===== src/rtl/bfp_scale_ctrl.sv =====
// Block-floating-point scaling controller: reduces per-beat sign-bit counts over a
// stage frame into a normalisation shift and tracks the cumulative block exponent.
module bfp_scale_ctrl #(
    parameter int NUM_BEAT  = 64,
    parameter int NUM_STAGE = 9,
    parameter int GUARD     = 2,
    parameter int MAX_SHIFT = 8,
    parameter int EXPW      = 8,
    parameter int SW        = $clog2(NUM_STAGE)
) (
    input  logic            clk,
    input  logic            rstn,
    input  logic            clr,
    input  logic            mag_valid,
    input  logic [4:0]      mag_min,
    output logic            scale_valid,
    input  logic            scale_ready,
    output logic [3:0]      scale_shift,
    output logic [SW-1:0]   scale_stage,
    output logic            scale_last,
    output logic [EXPW-1:0] blk_exp,
    output logic            ovr_err,
    output logic            busy
);
    localparam int BW  = $clog2(NUM_BEAT);
    localparam int EW1 = EXPW + 1;

    typedef enum logic { A_IDLE, A_ACC } acc_state_t;
    typedef enum logic { H_EMPTY, H_FULL } hold_state_t;

    acc_state_t  a_state;
    hold_state_t h_state;
    logic [BW-1:0]   beat_cnt;
    logic [4:0]      run_min;
    logic [SW-1:0]   stage_cnt;
    logic [EXPW-1:0] exp_acc;

    logic            complete;
    logic            load;
    logic [4:0]      frame_min;
    logic [3:0]      shift_nx;
    logic [EXPW-1:0] base;
    logic [EXPW:0]   exp_sum;
    logic [EXPW-1:0] exp_nx;

    assign complete = mag_valid && (beat_cnt == BW'(NUM_BEAT - 1));
    assign load     = complete && (h_state == H_EMPTY || scale_ready);

    always_comb begin
        frame_min = mag_min;
        if (a_state == A_ACC && run_min < mag_min)
            frame_min = run_min;
        // Compare before subtracting so no negative intermediate appears.
        shift_nx = '0;
        if (frame_min > 5'(GUARD)) begin
            if (frame_min - 5'(GUARD) > 5'(MAX_SHIFT))
                shift_nx = 4'(MAX_SHIFT);
            else
                shift_nx = 4'(frame_min - 5'(GUARD));
        end
        base    = (stage_cnt == '0) ? '0 : exp_acc;
        exp_sum = {1'b0, base} + EW1'(shift_nx);
        exp_nx  = exp_sum[EXPW] ? '1 : exp_sum[EXPW-1:0];
    end

    always_ff @(posedge clk or negedge rstn) begin
        if (!rstn) begin
            a_state  <= A_IDLE;
            beat_cnt <= '0;
            run_min  <= '0;
        end else if (clr) begin
            a_state  <= A_IDLE;
            beat_cnt <= '0;
            run_min  <= '0;
        end else if (mag_valid) begin
            if (complete) begin
                a_state  <= A_IDLE;
                beat_cnt <= '0;
            end else begin
                a_state  <= A_ACC;
                beat_cnt <= beat_cnt + BW'(1);
                run_min  <= frame_min;
            end
        end
    end

    always_ff @(posedge clk or negedge rstn) begin
        if (!rstn) begin
            h_state     <= H_EMPTY;
            scale_shift <= '0;
            scale_stage <= '0;
            scale_last  <= 1'b0;
            stage_cnt   <= '0;
            exp_acc     <= '0;
            ovr_err     <= 1'b0;
        end else if (clr) begin
            h_state     <= H_EMPTY;
            scale_shift <= '0;
            scale_stage <= '0;
            scale_last  <= 1'b0;
            stage_cnt   <= '0;
            exp_acc     <= '0;
            ovr_err     <= 1'b0;
        end else if (load) begin
            h_state     <= H_FULL;
            scale_shift <= shift_nx;
            scale_stage <= stage_cnt;
            scale_last  <= (stage_cnt == SW'(NUM_STAGE - 1));
            exp_acc     <= exp_nx;
            stage_cnt   <= (stage_cnt == SW'(NUM_STAGE - 1)) ? '0 : stage_cnt + SW'(1);
        end else begin
            if (h_state == H_FULL && scale_ready)
                h_state <= H_EMPTY;
            // Completion while full and not draining drops the result.
            if (complete)
                ovr_err <= 1'b1;
        end
    end

    assign scale_valid = (h_state == H_FULL);
    assign blk_exp     = exp_acc;
    assign busy        = (beat_cnt != '0) || scale_valid;

endmodule


===== config.mk =====
export PLATFORM = asap7
export DESIGN_NAME = bfp_scale_ctrl
export DESIGN_NICKNAME = d
export VERILOG_FILES = /design/src/rtl/bfp_scale_ctrl.sv
export SDC_FILE = /design/constraint.sdc
export NUM_CORES = 1
export LEC_CHECK = 0
export ABC_AREA = 1
export BUFFER_PORTS_ARGS = -buffer_cell BUFx2_ASAP7_75t_R
export CELL_PAD_IN_SITES_DETAIL_PLACEMENT = 1
export CELL_PAD_IN_SITES_GLOBAL_PLACEMENT = 1
export CORE_MARGIN = 1.5
export CORE_UTILIZATION = 40
export CORNER = WC
export CTS_CLUSTER_SIZE = 12
export DETAILED_ROUTE_END_ITERATION = 7
export GPL_ROUTABILITY_DRIVEN = 0
export PLACE_DENSITY = 0.74
export REMOVE_ABC_BUFFERS = 1
export SYNTH_ARGS = -nofsm -noshare
export SYNTH_HDL_FRONTEND = slang
export SYNTH_SLANG_ARGS = --single-unit

===== constraint.sdc =====
# times in ps, capacitances in fF
create_clock -name clk -period 910 [get_ports clk]
set_input_delay 182 -clock clk [delete_from_list [all_inputs] [get_ports clk]]
set_output_delay 182 -clock clk [all_outputs]
set_load 5 [all_outputs]

==> flow_summary_export.csv <==
group,metric,value,unit
synthesis,synth_top_flop_cell,"DFFASRHQNx1",
critical_path,slowest_delay,130,ps
clocking,cts_made_buffers,5,
floorplanning,die_h,12.2,microns
sta,max_freq,1220,MHz
synthesis,ys_types,28,
clocking,cts_tree,"done",
sta,fin_skew,7.91,ps
critical_path,path_max_fanout,7,
floorplanning,io_pins,30,
sta,hold_violations,0,
grt,grt_max_degree,36,
placement,io_buffer_count,29,
route,totalWireLength,650,microns
critical_path,worst_r2r_startpoint,"run_min[3]$_DFFE_PN0P_",
sta,drv_slew,0,
critical_path,crit_arrival,866,ps
layout,fin_util,0.488,
synthesis,postSynthAreaPerCell,0.133,sq um
critical_path,crit_start,"run_min[3]$_DFFE_PN0P_",
floorplanning,fp-row-count,33,
clocking,cts_resized,0,
critical_path,timing.rr.end,"blk_exp[3]$_DFFE_PN0P_",
layout,drive_above_1_share,0.218,
route,vias,2320,
power,p_per_area,1600,nW/um^2
critical_path,crit_family,"simple AND/OR/NAND/NOR gates",
grt,grt_pass1_wl,1.11,mm
layout,n_antenna_cell,0,
clocking,clockBufferDepth,2,
sta,slew_headroom,0.269,
layout,nNetsFinal,332,
synthesis,ys_ff_latch,35,
critical_path,critPathKind,"reg -> reg",
grt,grt_usage,0.0567,
power,p_leak,371,nW
layout,syn_to_final_growth,16.8,%
critical_path,start_kind,"flop",
grt,grt_pass1_vias,2303,
critical_path,regToRegSetupSlack,89,ps
worst_hold_path,hold_path.class,"reg -> reg",
clocking,postCtsSetupBuffers,0,
flow_run,drv_cap,0,
route,route.detailed.drc,0,
floorplanning,fp.dieW,12.2,microns
synthesis,postSynth.asyncResetShare,1.00,
floorplanning,die-area,150,sq um
clocking,cts_root_buffer,"BUFx2",
sta,fin_crit,821,ps
synthesis,yosysWarnings,1,
grt,grt_overflow,0,
critical_path,end_kind,"flop",
synthesis,ys_seq_area_frac,0.388,
power,ir_drop,0.476,mV
synthesis,netlist_instances,258,
clocking,cts.sinks,35,
critical_path,crit_chain,"NOR2x2 > NOR2x2 > AOI21x1 > NAND2x2 > AOI21x1 > NOR2x1 > AOI21x1 > NAND2x2 > NAND2x1 > OR3x1 > FAx1 > INVx1 > AND2x2 > OAI21x1 > NAND3x2 > NOR2x2 > NOR2x1 > OAI21x1",
clocking,htree_levels,2,
sta,final.period_utilization,0.903,
sta,rsz0062_at_grt,"no",
layout,fin_area,39.9,sq um
route,drt-initial-drc-count,51,
synthesis,synth_area,34.2,sq um
sta,finalSetupTns,0,ps
critical_path,reg2reg_depth,18,
sta,finalSetupViolCount,0,
floorplanning,start_util,0.418,
critical_path,cp-endpoint,"blk_exp[3]$_DFFE_PN0P_",
clocking,worstSkewPairLatency,77,ps
critical_path,cp.required,954,ps
route,drtAntennaViolNets,0,
critical_path,worstSetupPathDepth,18,
floorplanning,core_area,81.8,sq um
critical_path,cpMaxStageDelayCell,"DFFASRHQNx1",
sta,worst_pin_slew,234,ps
route,first_pass_iters,3,
route,via_per_inst,5.99,
route,wl_per_cell,1.68,microns
status,outcome,"finished clean",
clocking,clkTransAtPathRegs,53,ps
critical_path,crit_buf_inv,1,
placement,placed_cell_area,39.1,sq um
clocking,hold_buffers,0,
placement,dp_hpwl,508,microns
-- sequential cells by signal (all words and copies together), names as in the netlist --
name / cells
scale_shift: 4
scale_stage: 4
a_state: 1
stage_cnt: 4
beat_cnt: 6
run_min: 5
ovr_err: 1
scale_last: 1
blk_exp: 8
scale_valid: 1
-- metrics by stage --
stage          total power [mW]  setup WS [ps]  std cells  hold slack [ps]
2_1_floorplan            0.0382           88.6        283             79.4
3_3_place_gp             0.0417           26.6        379             83.0
3_5_place_dp             0.0418           7.10        379             84.0
4_1_cts                  0.0646           81.3        387             83.0
5_1_grt                  0.0669           39.9        387             84.5
6_report                 0.0638           88.6        387             81.7
-- layer usage --
metal  track usage  vias up  wire length (microns)
M5          0.0131        0                     16
M3           0.112       89                    320
M7               0        -                      0
M1               -      900                      -
M6               0        0                      0
M4          0.0199       18                     51
M2           0.131     1313                    261
-- report_power, final --
group	total, mW	internal (mW)	switching, mW	leakage (nW)
sequential	0.0228	0.0216	0.00111	65.7
combinational	0.0182	0.00622	0.0117	293
clock	0.0228	0.0110	0.0118	12.3
-- worst min-delay path by stage --
stage	startpoint	end	cells past startpoint
6_report	scale_shift[1]$_DFFE_PN0P_	scale_shift[1]$_DFFE_PN0P_	1
5_1_grt	blk_exp[5]$_DFFE_PN0P_	blk_exp[5]$_DFFE_PN0P_	1
3_5_place_dp	scale_shift[1]$_DFFE_PN0P_	scale_shift[1]$_DFFE_PN0P_	1
2_1_floorplan	blk_exp[5]$_DFFE_PN0P_	blk_exp[5]$_DFFE_PN0P_	1
4_1_cts	scale_shift[1]$_DFFE_PN0P_	scale_shift[1]$_DFFE_PN0P_	1
3_3_place_gp	blk_exp[5]$_DFFE_PN0P_	blk_exp[5]$_DFFE_PN0P_	1
-- placed cells by master (no fill, tap or decap) --
master        n
OAI22x1       5
OA21x2        5
DFFASRHQNx1  35
INVx1        55
OR3x1         5
INVx2         1
NAND3x1       1
BUFx2        36
AOI211x1      5
BUFx8         2
NOR3x1        1
FAx1          2
AOI21x1      14
OR2x2         1
NOR2x2        7
TIEHIx1      35
AND2x2        6
AND3x1       10
AO22x1       10
XOR2x2        4
NAND3x2       3
NAND2x2       4
XNOR2x2       1
NAND2x1      22
NOR2x1       25
AO21x1       13
OAI21x1      10
OR5x1         1
AO32x1        2
-- worst reg2reg max path: stages (launching register included) --
cell,delay (ps)
DFFASRHQNx1,130
NOR2x2,38
NOR2x2,28
AOI21x1,45
NAND2x2,61
AOI21x1,27
NOR2x1,39
AOI21x1,37
NAND2x2,35
NAND2x1,27
OR3x1,52
FAx1,33
INVx1,38
AND2x2,44
OAI21x1,36
NAND3x2,37
NOR2x2,37
NOR2x1,27
OAI21x1,21
-- Yosys cell counts, types with 2 or more instances --
| cell | n | area [sq um] |
|---|---|---|
| OAI21x1 | 10 | 1.17 |
| AOI211x1 | 5 | 0.875 |
| AO21x1 | 13 | 1.14 |
| DFFASRHQNx1 | 35 | 13.3 |
| NAND2x1 | 22 | 1.92 |
| OR3x1 | 5 | 0.437 |
| AO22x1 | 10 | 1.31 |
| AND2x2 | 6 | 0.525 |
| OAI22x1 | 5 | 0.729 |
| AND3x1 | 10 | 0.875 |
| NOR2x2 | 7 | 1.02 |
| NAND2x2 | 4 | 0.583 |
| NAND3x2 | 3 | 0.875 |
| AOI21x1 | 14 | 1.63 |
| FAx1 | 2 | 0.408 |
| XOR2x2 | 4 | 0.642 |
| AO32x1 | 2 | 0.233 |
| OA21x2 | 5 | 0.510 |
| BUFx2 | 9 | 0.656 |
| NOR2x1 | 25 | 2.19 |
| INVx1 | 55 | 2.41 |
-- layout make-up --
cell class / count / area [sq um]
inverters: 56 / 2.46
tie cells: 35 / 1.53
clock buffers: 8 / 0.787
multi-input cells: 157 / 17.8
flip-flops and latches: 35 / 13.3
fillers: 595 / 41.9
repair buffers: 30 / 2.19
well taps: 66 / 1.92
-- kinds of logic after synthesis --
logic type / after synthesis / synth area share
AND/OR/NAND/NOR: 86 / 0.262
flip-flops: 35 / 0.388
buffers and inverters: 65 / 0.0913
other: 1 / 0.00128
AO/OA/AOI/OAI: 64 / 0.222
adder cells (fa/ha/maj): 2 / 0.0119
XOR/XNOR: 5 / 0.0235
(Power assumes the default switching activity.)
